[config.mk]
export PLATFORM = asap7
export DESIGN_NAME = pipe_stage_reg
export DESIGN_NICKNAME = d
export VERILOG_FILES = /design/src/rtl/pipe_stage_reg.sv
export SDC_FILE = /design/constraint.sdc
export NUM_CORES = 1
export LEC_CHECK = 0
export BUFFER_PORTS_ARGS = -buffer_cell BUFx2_ASAP7_75t_R
export CAP_MARGIN = 40
export CELL_PAD_IN_SITES_DETAIL_PLACEMENT = 1
export CELL_PAD_IN_SITES_GLOBAL_PLACEMENT = 1
export CORE_MARGIN = 2
export CORE_UTILIZATION = 49
export CORNER = TC
export DETAILED_ROUTE_END_ITERATION = 6
export PLACE_DENSITY = 0.84
export SLEW_MARGIN = 20
export SYNTH_ARGS = -nofsm -noshare
export SYNTH_HDL_FRONTEND = slang
export SYNTH_SLANG_ARGS = --single-unit
[constraint.sdc]
# times in ps, capacitances in fF
create_clock -name clk -period 1200 [get_ports clk]
set_clock_uncertainty 20 [all_clocks]
set_input_delay 240 -clock clk [delete_from_list [all_inputs] [get_ports clk]]
set_output_delay 240 -clock clk [all_outputs]
set_load 2 [all_outputs]
[src/rtl/pipe_stage_reg.sv]
// Pipeline stage register with a one-entry skid buffer, flush, stall hold and
// a saturating held-cycle counter.
module pipe_stage_reg #(
  parameter int unsigned DATA_W = 32,
  parameter int unsigned CTRL_W = 16,
  parameter logic [CTRL_W-1:0] BUBBLE_CTRL = {CTRL_W{1'b0}},
  parameter int unsigned CNT_W = 16
) (
  input  logic              clk,
  input  logic              rst,
  input  logic              in_valid,
  output logic              in_ready,
  input  logic [CTRL_W-1:0] in_ctrl,
  input  logic [DATA_W-1:0] in_data,
  input  logic              stall,
  input  logic              flush,
  input  logic              out_ready,
  output logic              out_valid,
  output logic [CTRL_W-1:0] out_ctrl,
  output logic [DATA_W-1:0] out_data,
  output logic [CNT_W-1:0]  stall_cnt
);

  localparam logic [CNT_W-1:0] CNT_MAX = {CNT_W{1'b1}};

  logic              main_valid, main_valid_d;
  logic [CTRL_W-1:0] main_ctrl, main_ctrl_d;
  logic [DATA_W-1:0] main_data, main_data_d;
  logic              skid_valid, skid_valid_d;
  logic [CTRL_W-1:0] skid_ctrl, skid_ctrl_d;
  logic [DATA_W-1:0] skid_data, skid_data_d;
  logic [CNT_W-1:0]  cnt, cnt_d;

  logic in_xfer;
  logic take;
  logic main_load;

  assign in_xfer   = in_valid & ~skid_valid;
  assign take      = main_valid & out_ready & ~stall;
  assign main_load = ~main_valid | take;

  // Next-state for both entries; flush overrides every other event.
  always_comb begin
    main_valid_d = main_valid;
    main_ctrl_d  = main_ctrl;
    main_data_d  = main_data;
    skid_valid_d = skid_valid;
    skid_ctrl_d  = skid_ctrl;
    skid_data_d  = skid_data;

    if (flush) begin
      main_valid_d = 1'b0;
      main_ctrl_d  = BUBBLE_CTRL;
      main_data_d  = '0;
      skid_valid_d = 1'b0;
      skid_ctrl_d  = BUBBLE_CTRL;
      skid_data_d  = '0;
    end else begin
      if (main_load) begin
        if (skid_valid) begin
          main_valid_d = 1'b1;
          main_ctrl_d  = skid_ctrl;
          main_data_d  = skid_data;
        end else if (in_xfer) begin
          main_valid_d = 1'b1;
          main_ctrl_d  = in_ctrl;
          main_data_d  = in_data;
        end else begin
          main_valid_d = 1'b0;
          main_ctrl_d  = BUBBLE_CTRL;
          main_data_d  = '0;
        end
      end

      // Skid only captures input that main cannot absorb this cycle.
      if (skid_valid) begin
        if (main_load) begin
          if (in_xfer) begin
            skid_ctrl_d = in_ctrl;
            skid_data_d = in_data;
          end else begin
            skid_valid_d = 1'b0;
            skid_ctrl_d  = BUBBLE_CTRL;
            skid_data_d  = '0;
          end
        end
      end else if (in_xfer && !main_load) begin
        skid_valid_d = 1'b1;
        skid_ctrl_d  = in_ctrl;
        skid_data_d  = in_data;
      end
    end
  end

  // Held-cycle counter: counts live-but-not-taken cycles, frozen on flush.
  always_comb begin
    cnt_d = cnt;
    if (!flush && main_valid && !take && (cnt != CNT_MAX)) begin
      cnt_d = cnt + CNT_W'(1);
    end
  end

  always_ff @(posedge clk or posedge rst) begin
    if (rst) begin
      main_valid <= 1'b0;
      main_ctrl  <= BUBBLE_CTRL;
      main_data  <= '0;
      skid_valid <= 1'b0;
      skid_ctrl  <= BUBBLE_CTRL;
      skid_data  <= '0;
      cnt        <= '0;
    end else begin
      main_valid <= main_valid_d;
      main_ctrl  <= main_ctrl_d;
      main_data  <= main_data_d;
      skid_valid <= skid_valid_d;
      skid_ctrl  <= skid_ctrl_d;
      skid_data  <= skid_data_d;
      cnt        <= cnt_d;
    end
  end

  assign in_ready  = ~skid_valid;
  assign out_valid = main_valid;
  assign out_ctrl  = main_valid ? main_ctrl : BUBBLE_CTRL;
  assign out_data  = main_data;
  assign stall_cnt = cnt;

endmodule

==> reports/summary.txt, run 1 <==
Result of the run -> completed
Sequential Area -> 43.2 µm²
Global-route wire length before repair -> 3080 µm
Pre-CTS WS -> 618 ps
TritonCTS clock tree -> done
Half-perimeter wire length of the detailed placement result -> 1390 µm
Ports -> 120
Routed wire length -> 1980 µm
Leftover overflow at the end of global routing -> 0
Placeable core area -> 158 µm²
Finished Cell Area -> 101 µm²
Die height -> 16.8 µm
Unrepaired setup endpoints after global routing -> no
Clock share of power -> 44.3%
Final max-slew violation count -> 0
Worst-path fanout max -> 19
Avg Synthesized Cell Area -> 0.156 µm²
# Post-CTS Setup Buffers -> 0
Leading cell type in the layout, fill and taps excluded -> BUFx2
Inserted Diodes -> 0
Area growth from synthesis to layout -> 25.1%
Total clock buffers created by CTS -> 17
Synth warn -> 1
Utilization after layout -> 63.8%
Clock net sink count -> 114
Worst reg2reg setup slack -> 727 ps
All-Layer GR Usage -> 8.46%
Distinct cells, synth -> 27
Min cycle time layout -> 561 ps
Post-Synthesis Cells -> 518
Min setup slack post-route -> 639 ps
Average vias per placed instance -> 6.97
Port buffer count -> 119
CP required -> 940 ps
Cell Count, Final, Fillers Out -> 845
Total cell area at the placement stage -> 95.5 µm²
Worst Tran Pin Value -> 228 ps
Post_cts resized -> 0
Proportion of power drawn by combinational gates -> 21.6%
Cell count after placement -> 813
Detailed-route wire length per cell -> 2.34 µm
Detailed-route DRC error count -> 0
Fillcell total -> 1161
Detail Route Antenna Nets -> 0
Startpoint of the worst-slack reg-to-reg timing path -> out_valid$_DFFE_PP0P_
Clock transition at path regs -> 14 ps
Worst Reg2Reg Path Length in Cells -> 4
Number of placement rows -> 46
Largest vdd supply drop -> 0.921 mV
Share of the cycle needed by the critical path after routing -> 46.8%
HP Class -> reg2reg
Power Internal -> 208 µW
Total power consumption of the routed design -> 303 µW
Worst Hold Depth -> 1
Gpl congestion -> 0.539
Total power per unit cell area -> 3000 nW/µm²
Share of power burned in registers -> 34.1%
Fin nets -> 794
FF-to-FF End -> out_data[26]$_DFFE_PP0P_
Root cell of the clock tree -> BUFx4
Register area share after synthesis -> 53.5%
Via count of the routed design -> 5892
Area of the multi-input gates -> 29.8 µm²
Source-to-sink clock delay at the later pin of the worst-skew pair -> 83 ps
Net switching power figure -> 95.2 µW
Maximum frequency from static timing analysis -> 1780 MHz
Kind of end point of the critical path -> primary output
Area of the mapped netlist -> 80.7 µm²
Deepest clock path buffer count -> 2
Full die area -> 283 µm²
Final count of hold timing violations -> 0
Flip-flop and latch count after synthesis -> 114
Sum of negative setup slack -> 0 ps
Final Hold Slack -> 35.8 ps
Post-CTS Hold Fix Bufs -> 0
Worst hold path endpoint -> stall_cnt[15]$_DFFE_PP0P_
Die Width -> 16.8 µm
Number of global-route vias before repair -> 5602
Worst Setup Start Kind -> register
Switching share of power -> 31.4%
Worst setup path class -> reg2out
Worst rel slew slack -> 28.8%
Maximum number of pins on one net before global-route repair -> 51
Arrival time at the worst endpoint -> 301 ps
# Max-Cap Violations -> 0
Final setup violation count -> 0
Violation count after the first detailed-routing iteration -> 176
Leading cell types in the layout, fill and taps excluded -> BUFx2, DFFASRHQNx1, TIEHIx1
Number of H-tree levels -> 4
Cell leakage power -> 65.6 nW
Iteration count of the initial detailed-routing pass -> 4
Ratio of cells with drive above 1 in the final layout -> 24.2%
Effective utilization at floorplan -> 51.0%
Start point of the worst hold path -> stall_cnt[14]$_DFFE_PP0P_
layer usage:
metal  GRT usage, %  part of all wire [%]  routed length (µm)  vias up
M6                0                     0                   0        0
M7                0                     0                   0        -
M5             2.88                   4.1                  81        0
M1                -                     -                   -     2074
M4             3.83                    12                 228       85
M3             17.4                    51                 999      385
M2             17.1                    34                 665     3348
worst max path at each step:
stage,start,endpoint,slack (ps),cells after the start
finish,out_valid$_DFFE_PP0P_,out_ctrl[12],639,2
global route,out_valid$_DFFE_PP0P_,out_ctrl[13],624,2
CTS,out_valid$_DFFE_PP0P_,out_ctrl[12],640,2
detailed placement,stall,out_data[0]$_DFFE_PP0P_,618,6
global placement,stall,out_data[0]$_DFFE_PP0P_,621,6
floorplan,rst,main_ctrl[0]$_DFFE_PP0P_,635,1
flip-flops by register name, indices dropped and copies added (netlist names):
register / cells
main_ctrl: 16
skid_data: 32
skid_ctrl: 16
skid_valid: 1
out_data: 32
out_valid: 1
stall_cnt: 16
cells in the mapped netlist:
cell	n	area [µm²]
XNOR2x2	5	0.802
NAND2x1	4	0.350
TIEHIx1	1	0.0437
OR2x6	1	0.175
OR3x1	7	0.612
OA21x2	3	0.306
NOR2x1	20	1.75
INVx1	103	4.51
AO21x1	50	4.37
OAI22x1	48	7.00
AOI22x1	49	7.14
AO211x2	1	0.233
OR2x2	2	0.175
BUFx6f	1	0.146
AND2x2	5	0.437
BUFx12f	1	0.262
DFFASRHQNx1	114	43.2
AO22x1	1	0.131
OAI21x1	5	0.583
NOR3x1	1	0.160
AND3x1	49	4.29
BUFx2	32	2.33
OR4x1	4	0.408
OR5x1	2	0.233
XNOR2x1	3	0.525
BUFx3	5	0.437
AOI21x1	1	0.117
final cells by class:
| cell class | instances | share of cell area (%) |
|---|---|---|
| sequential | 114 | 42.8 |
| multi-input combinational | 261 | 29.5 |
| timing repair buffer | 129 | 10.2 |
| clock buffer | 27 | 5.01 |
| tie | 114 | 4.94 |
| inverter | 103 | 4.52 |
| tap | 92 | 2.66 |
| clock inverter | 5 | 0.404 |
critical path, cell delays in order, from the launching register on:
cell	delay [ps]
DFFASRHQNx1	139
NOR2x1	37
BUFx2	32
logic make-up after synthesis:
family          share of synthesized area [%]
flops                                    53.5
xor+xnor                                 1.64
simple gates                             10.6
compound gates                           24.6
buf+inv                                  9.52
other cells                            0.0542
power by group through the flow:
stage	sequential (mW)	combinational [mW]	clock, mW
global placement	0.105	0.0633	0
detailed placement	0.105	0.0654	0
floorplan	0.103	0.0504	0
CTS	0.103	0.0657	0.135
global route	0.104	0.0688	0.139
finish	0.103	0.0654	0.134
Note: power is estimated with default switching activity, not from simulation.
==> run 2, diff against run 1 <==
--- a/config.mk
+++ b/config.mk
@@ -10,10 +10,10 @@
 export CELL_PAD_IN_SITES_DETAIL_PLACEMENT = 1
 export CELL_PAD_IN_SITES_GLOBAL_PLACEMENT = 1
 export CORE_MARGIN = 2
-export CORE_UTILIZATION = 49
+export CORE_UTILIZATION = 45
 export CORNER = TC
 export DETAILED_ROUTE_END_ITERATION = 6
-export PLACE_DENSITY = 0.84
+export PLACE_DENSITY = 0.78
 export SLEW_MARGIN = 20
 export SYNTH_ARGS = -nofsm -noshare
 export SYNTH_HDL_FRONTEND = slang
==> constraint.sdc (replaced) <==
# times in ps, capacitances in fF
create_clock -name clk -period 520 [get_ports clk]
set_clock_uncertainty 20 [all_clocks]
set_input_delay 104 -clock clk [delete_from_list [all_inputs] [get_ports clk]]
set_output_delay 104 -clock clk [all_outputs]
set_load 2 [all_outputs]
==> reports/summary.txt, run 2 (same netlist as run 1, synthesis figures left out) <==
Result of the run -> completed (unchanged)
Total power consumption of the routed design -> 689 µW (was 303 µW)
Final setup violation count -> 0 (unchanged)
Global-route wire length before repair -> 3050 µm (was 3080 µm)
Via count of the routed design -> 5857 (was 5892)
Ports -> 120 (unchanged)
Worst-path fanout max -> 17 (was 19)
Share of the cycle needed by the critical path after routing -> 72.7%
Effective utilization at floorplan -> 45.8% (was 51.0%)
Worst Reg2Reg Path Length in Cells -> 5 (was 4)
Worst rel slew slack -> 36.9% (was 28.8%)
Placeable core area -> 176 µm² (was 158 µm²)
Worst Tran Pin Value -> 202 ps (was 228 ps)
Kind of end point of the critical path -> primary output (unchanged)
Deepest clock path buffer count -> 2 (unchanged)
Ratio of cells with drive above 1 in the final layout -> 24.3% (was 24.2%)
HP Class -> in2async (was reg2reg)
Area of the multi-input gates -> 29.8 µm² (unchanged)
Half-perimeter wire length of the detailed placement result -> 1370 µm (was 1390 µm)
Fin nets -> 795 (was 794)
Root cell of the clock tree -> BUFx4 (unchanged)
Clock net sink count -> 114 (unchanged)
Area growth from synthesis to layout -> 24.7% (was 25.1%)
Post_cts resized -> 0 (unchanged)
Cell leakage power -> 64.3 nW (was 65.6 nW)
Routed wire length -> 1950 µm (was 1980 µm)
Port buffer count -> 119 (unchanged)
Die height -> 17.4 µm (was 16.8 µm)
Inserted Diodes -> 0 (unchanged)
Final max-slew violation count -> 0 (unchanged)
Fillcell total -> 1248 (was 1161)
Gpl congestion -> 0.565 (was 0.539)
Unrepaired setup endpoints after global routing -> no (unchanged)
Maximum frequency from static timing analysis -> 2640 MHz
Source-to-sink clock delay at the later pin of the worst-skew pair -> 81 ps (was 83 ps)
Average vias per placed instance -> 6.87 (was 6.97)
Number of placement rows -> 49 (was 46)
Post-CTS Hold Fix Bufs -> 0 (unchanged)
Arrival time at the worst endpoint -> 254 ps (was 301 ps)
Sum of negative setup slack -> 0 ps (unchanged)
Detailed-route DRC error count -> 0 (unchanged)
Min cycle time layout -> 378 ps
Total clock buffers created by CTS -> 17 (unchanged)
Total power per unit cell area -> 6840 nW/µm² (was 3000 nW/µm²)
TritonCTS clock tree -> done (unchanged)
Worst Setup Start Kind -> register (unchanged)
Number of global-route vias before repair -> 5592 (was 5602)
# Post-CTS Setup Buffers -> 0 (unchanged)
Number of H-tree levels -> 4 (unchanged)
Maximum number of pins on one net before global-route repair -> 49 (was 51)
Clock transition at path regs -> 14 ps (about the same)
Full die area -> 303 µm² (was 283 µm²)
Cell count after placement -> 820 (was 813)
Violation count after the first detailed-routing iteration -> 111 (was 176)
Leading cell types in the layout, fill and taps excluded -> BUFx2, DFFASRHQNx1, TIEHIx1 (unchanged)
All-Layer GR Usage -> 7.83% (was 8.46%)
Detail Route Antenna Nets -> 0 (unchanged)
Cell Count, Final, Fillers Out -> 852 (was 845)
Iteration count of the initial detailed-routing pass -> 4 (unchanged)
CP required -> 396 ps (was 940 ps)
Largest vdd supply drop -> 2.23 mV (was 0.921 mV)
Die Width -> 17.4 µm (was 16.8 µm)
Leading cell type in the layout, fill and taps excluded -> BUFx2 (unchanged)
Leftover overflow at the end of global routing -> 0 (unchanged)
Worst setup path class -> reg2out (unchanged)
Detailed-route wire length per cell -> 2.29 µm (was 2.34 µm)
Sequential Area -> 43.2 µm² (unchanged)
Final count of hold timing violations -> 0 (unchanged)
# Max-Cap Violations -> 0 (unchanged)
[run 2: final timing paths]
check                                               from                   endpoint  slack [ps]
worst max-delay path               out_valid$_DFFE_PP0P_               out_ctrl[12]         142
worst min-delay path                                 rst  skid_data[13]$_DFFE_PP0P_          26
worst max register to register     out_valid$_DFFE_PP0P_    out_data[2]$_DFFE_PP0P_         147
min in group clk                              in_ctrl[1]   main_ctrl[1]$_DFFE_PP0P_          26
max in group asynchronous                            rst   main_ctrl[2]$_DFFE_PP0P_         326
worst min register to register  out_data[25]$_DFFE_PP0P_   out_data[25]$_DFFE_PP0P_          37
[run 2: report_power, final]
part | internal, mW | switching [mW] | total, mW
registers | 0.219 | 0.0180 | 0.237
logic | 0.0593 | 0.0921 | 0.151
clock network | 0.192 | 0.109 | 0.301
[run 2: cell type report]
class                   instances  share of cell area [%]
flip-flops and latches        114                    42.9
multi-input cells             261                    29.6
inverters                     103                    4.53
tie cells                     114                    4.95
well taps                      98                    2.84
clock buffers                  26                    4.78
repair buffers                130                    9.92
clock inverters                 6                   0.449
[run 2: per-stage QoR]
stage                     utilization, %  worst slack, ps  hold slack, ps  cell area, µm²
after floorplan                        -             91.1            35.2            85.7
after global placement              54.1              146            37.1            95.4
after detailed placement            54.1              141            37.5            95.4
after CTS                           57.1              141            24.2             101
after global routing                57.1              129            22.2             101
final                               57.1              142            26.0             101
[run 2: critical path: stages (launching register included)]
cell         delay (ps)
DFFASRHQNx1          66
BUFx3                44
NOR2x1               25
BUFx2                27
[run 2: routing by layer]
metal,vias to the layer above,GRT usage [%],wire (µm)
M1,2079,-,-
M2,3358,16.3,712
M3,336,16.4,1000
M4,84,3.00,157
M5,0,2.33,78
M6,0,0,0
M7,-,0,0
==> run 3, diff against run 2 <==
--- a/config.mk
+++ b/config.mk
@@ -5,15 +5,16 @@
 export SDC_FILE = /design/constraint.sdc
 export NUM_CORES = 1
 export LEC_CHECK = 0
+export ABC_AREA = 1
 export BUFFER_PORTS_ARGS = -buffer_cell BUFx2_ASAP7_75t_R
 export CAP_MARGIN = 40
 export CELL_PAD_IN_SITES_DETAIL_PLACEMENT = 1
 export CELL_PAD_IN_SITES_GLOBAL_PLACEMENT = 1
 export CORE_MARGIN = 2
-export CORE_UTILIZATION = 45
+export CORE_UTILIZATION = 46
 export CORNER = TC
 export DETAILED_ROUTE_END_ITERATION = 6
-export PLACE_DENSITY = 0.78
+export PLACE_DENSITY = 0.79
 export SLEW_MARGIN = 20
 export SYNTH_ARGS = -nofsm -noshare
 export SYNTH_HDL_FRONTEND = slang
==> constraint.sdc (replaced) <==
# times in ps, capacitances in fF
create_clock -name clk -period 395 [get_ports clk]
set_clock_uncertainty 20 [all_clocks]
set_input_delay 79 -clock clk [delete_from_list [all_inputs] [get_ports clk]]
set_output_delay 79 -clock clk [all_outputs]
set_load 2 [all_outputs]
==> reports/summary.txt, run 3 <==
Result of the run -> completed (unchanged)
Full die area -> 335 µm² (was 303 µm²)
TritonCTS clock tree -> done (unchanged)
Largest vdd supply drop -> 2.88 mV (was 2.23 mV)
Share of the cycle needed by the critical path after routing -> 90.2%
Final count of hold timing violations -> 0 (unchanged)
Total cell area at the placement stage -> 108 µm² (was 95.4 µm²)
Clock net sink count -> 114 (unchanged)
Violation count after the first detailed-routing iteration -> 168 (was 111)
Detailed-route DRC error count -> 0 (unchanged)
Total clock buffers created by CTS -> 17 (unchanged)
Iteration count of the initial detailed-routing pass -> 4 (unchanged)
Via count of the routed design -> 7096 (was 5857)
Die Width -> 18.3 µm (was 17.4 µm)
Detail Route Antenna Nets -> 0 (unchanged)
Placeable core area -> 199 µm² (was 176 µm²)
Async set or reset register ratio after synthesis -> 100% (unchanged)
# Max-Cap Violations -> 0 (unchanged)
Area leader, netlist -> DFFASRHQNx1 (unchanged)
Total power consumption of the routed design -> 838 µW (was 689 µW)
Routed wire length -> 2330 µm (was 1950 µm)
Leading cell type in the layout, fill and taps excluded -> INVx1 (was BUFx2)
Pre-CTS WS -> 66.2 ps (was 141 ps)
Half-perimeter wire length of the detailed placement result -> 1590 µm (was 1370 µm)
Global-route wire length before repair -> 3690 µm (was 3050 µm)
Die height -> 18.3 µm (was 17.4 µm)
Register area share after synthesis -> 45.9% (was 53.5%)
Post-Synthesis Cells -> 673 (was 518)
Worst reg2reg setup slack -> 64 ps (was 147 ps)
Gpl congestion -> 0.541 (was 0.565)
Min cycle time layout -> 356 ps
Maximum frequency from static timing analysis -> 2810 MHz
Dominant combinational cell family by area after synthesis -> compound AO/OA/AOI/OAI gates (unchanged)
Simple-gate share of the synthesized area -> 18.5% (was 10.6%)
Sum of negative setup slack -> 0 ps (unchanged)
Leftover overflow at the end of global routing -> 0 (unchanged)
HP Class -> in2reg (was in2async)
Synthesized-area fraction occupied by ao, oa, aoi and oai cells -> 22.0% (was 24.6%)
Root cell of the clock tree -> BUFx4 (unchanged)
Capturing element of the worst setup path -> out_ctrl[8] (was out_ctrl[12])
Clock transition at path regs -> 15 ps (was 14 ps)
Worst-path fanout max -> 16 (was 17)
Average vias per placed instance -> 6.96 (was 6.87)
Ratio of cells with drive above 1 in the final layout -> 22.1% (was 24.3%)
Worst Reg2Reg Path Length in Cells -> 7 (was 5)
Xor/xnor share of the synthesized area -> 1.53% (was 1.64%)
Synth top cells by count -> INVx1, DFFASRHQNx1, NAND2x1, AO22x1, OAI21x1 (was DFFASRHQNx1, INVx1, AO21x1, AND3x1, AOI22x1)
Min setup slack post-route -> 38.7 ps (was 142 ps)
Effective utilization at floorplan -> 47.2% (was 45.8%)
Flip-flop and latch count after synthesis -> 114 (unchanged)
Master of the slowest instance on the critical path -> DFFASRHQNx1 (unchanged)
Startpoint of the worst-slack reg-to-reg timing path -> stall_cnt[1]$_DFFE_PP0P_ (was out_valid$_DFFE_PP0P_)
Synth warn -> 1 (unchanged)
Deepest clock path buffer count -> 2 (unchanged)
Maximum number of pins on one net before global-route repair -> 115 (was 49)
Number of global-route vias before repair -> 6928 (was 5592)
Ports -> 120 (unchanged)
Cell leakage power -> 75.6 nW (was 64.3 nW)
Worst rel slew slack -> 55.1% (was 36.9%)
Flip-flop cell with the highest count after synthesis -> DFFASRHQNx1 (unchanged)
Number of H-tree levels -> 4 (unchanged)
Fraction of post-synthesis cell area in the top cell type by area -> 45.9% (was 53.5%)
Count leader, synth -> INVx1 (was DFFASRHQNx1)
Ranking of synthesized cells by area -> DFFASRHQNx1, AO22x1, INVx1, OAI21x1, NAND2x1 (was DFFASRHQNx1, AOI22x1, OAI22x1, INVx1, AO21x1)
Arrival time at the worst endpoint -> 257 ps (was 254 ps)
Worst setup path class -> reg2out (unchanged)
Kind of end point of the critical path -> primary output (unchanged)
Number of placement rows -> 52 (was 49)
Distinct cells, synth -> 29 (was 27)
Area growth from synthesis to layout -> 22.5% (was 24.7%)
Inserted Diodes -> 0 (unchanged)
Cell-by-cell trace of the critical path -> BUFx3 -> NOR2x1 -> BUFx2 (unchanged)
Leading cell types in the layout, fill and taps excluded -> INVx1, BUFx2, DFFASRHQNx1, TIEHIx1, NAND2x1 (was BUFx2, DFFASRHQNx1, TIEHIx1)
Worst Setup Start Kind -> register (unchanged)
Finished Cell Area -> 115 µm² (was 101 µm²)
Area of the mapped netlist -> 94.2 µm² (was 80.7 µm²)
Adder-cell share of the synthesized area -> 0% (unchanged)
Total power per unit cell area -> 7260 nW/µm² (was 6840 nW/µm²)
Source-to-sink clock delay at the later pin of the worst-skew pair -> 83 ps (was 81 ps)
All-Layer GR Usage -> 8.37% (was 7.83%)
CP required -> 296 ps (was 396 ps)
Avg Synthesized Cell Area -> 0.140 µm² (was 0.156 µm²)
Maximum cell stage delay along the critical path -> 72 ps (was 66 ps)
Worst Tran Pin Value -> 144 ps (was 202 ps)
Detailed-route wire length per cell -> 2.29 µm (about the same)
FF-to-FF End -> stall_cnt[13]$_DFFE_PP0P_ (was out_data[2]$_DFFE_PP0P_)
Worst Hold Depth -> 3
Port buffer count -> 119 (unchanged)
Final setup violation count -> 0 (unchanged)
Fin nets -> 956 (was 795)
Unrepaired setup endpoints after global routing -> no (unchanged)
Post_cts resized -> 0 (unchanged)
Final max-slew violation count -> 0 (unchanged)
Setup crit start -> out_valid$_DFFE_PP0P_ (unchanged)
run 3: cell types whose count changed in the layout (fill, tap and decap cells not counted), sizes merged, moves of 33 or more:
cell / before / now
NAND2: 4 / 75
AO22: 1 / 64
OAI21: 5 / 56
INV: 109 / 159
AO21: 50 / 1
AND3: 49 / 1
OR5: 2 / 48
AOI22: 49 / 16
run 3: worst min path at each step:
stage,slack (ps),end,from
after detailed placement,39,main_ctrl[7]$_DFFE_PP0P_,main_ctrl[7]$_DFFE_PP0P_
after global placement,39,main_ctrl[0]$_DFFE_PP0P_,main_ctrl[0]$_DFFE_PP0P_
after floorplan,36,main_ctrl[0]$_DFFE_PP0P_,main_ctrl[0]$_DFFE_PP0P_
after global routing,0.5,main_ctrl[9]$_DFFE_PP0P_,in_ctrl[9]
after CTS,0.3,main_ctrl[1]$_DFFE_PP0P_,in_ctrl[1]
final,2,main_ctrl[9]$_DFFE_PP0P_,in_ctrl[9]
run 3: cells by family after synthesis:
group,after synthesis
xor+xnor,9
simple gates,178
other cells,1
buf+inv,209
flops,114
compound gates,162
run 3: per-layer routing:
layer  wire, µm  global-route usage, %
M5           85                   2.53
M3         1190                   17.2
M7            0                      0
M2          858                   18.2
M6            0                      0
M4          200                   2.76
run 3: area by class of cell:
class | count | area, µm²
inverters | 158 | 7.09
well taps | 104 | 3.03
clock inverters | 1 | 0.0729
repair buffers | 148 | 12.0
flip-flops and latches | 114 | 43.2
multi-input cells | 349 | 39.6
clock buffers | 31 | 5.39
fillers | 1450 | 84.1
tie cells | 114 | 4.99
run 3: critical path, delay by kind of cell (launching register included):
| family | cells | cell delay [ps] |
|---|---|---|
| buffers and inverters | 2 | 74 |
| flip-flops | 1 | 72 |
| AND/OR/NAND/NOR | 1 | 23 |
run 3: per-stage QoR:
step | cells | hold WS [ps] | utilization (%)
4_1_cts | 1015 | 0.332 | 57.3
6_report | 1019 | 2.29 | 57.8
3_3_place_gp | 973 | 38.7 | 54.2
2_1_floorplan | 786 | 36.4 | -
3_5_place_dp | 973 | 39.0 | 54.2
5_1_grt | 1019 | 0.517 | 57.8
run 3: power by group:
| part | total [mW] | switching, mW | internal (mW) |
|---|---|---|---|
| combinational | 0.173 | 0.112 | 0.0603 |
| clock | 0.407 | 0.136 | 0.271 |
| sequential | 0.258 | 0.0151 | 0.242 |
run 3: what timing repair did:
item | CTS | global route
endpoints found under the hold margin | 10 | 2
hold buffers | 10 | 2
setup buffers | 0 | 0
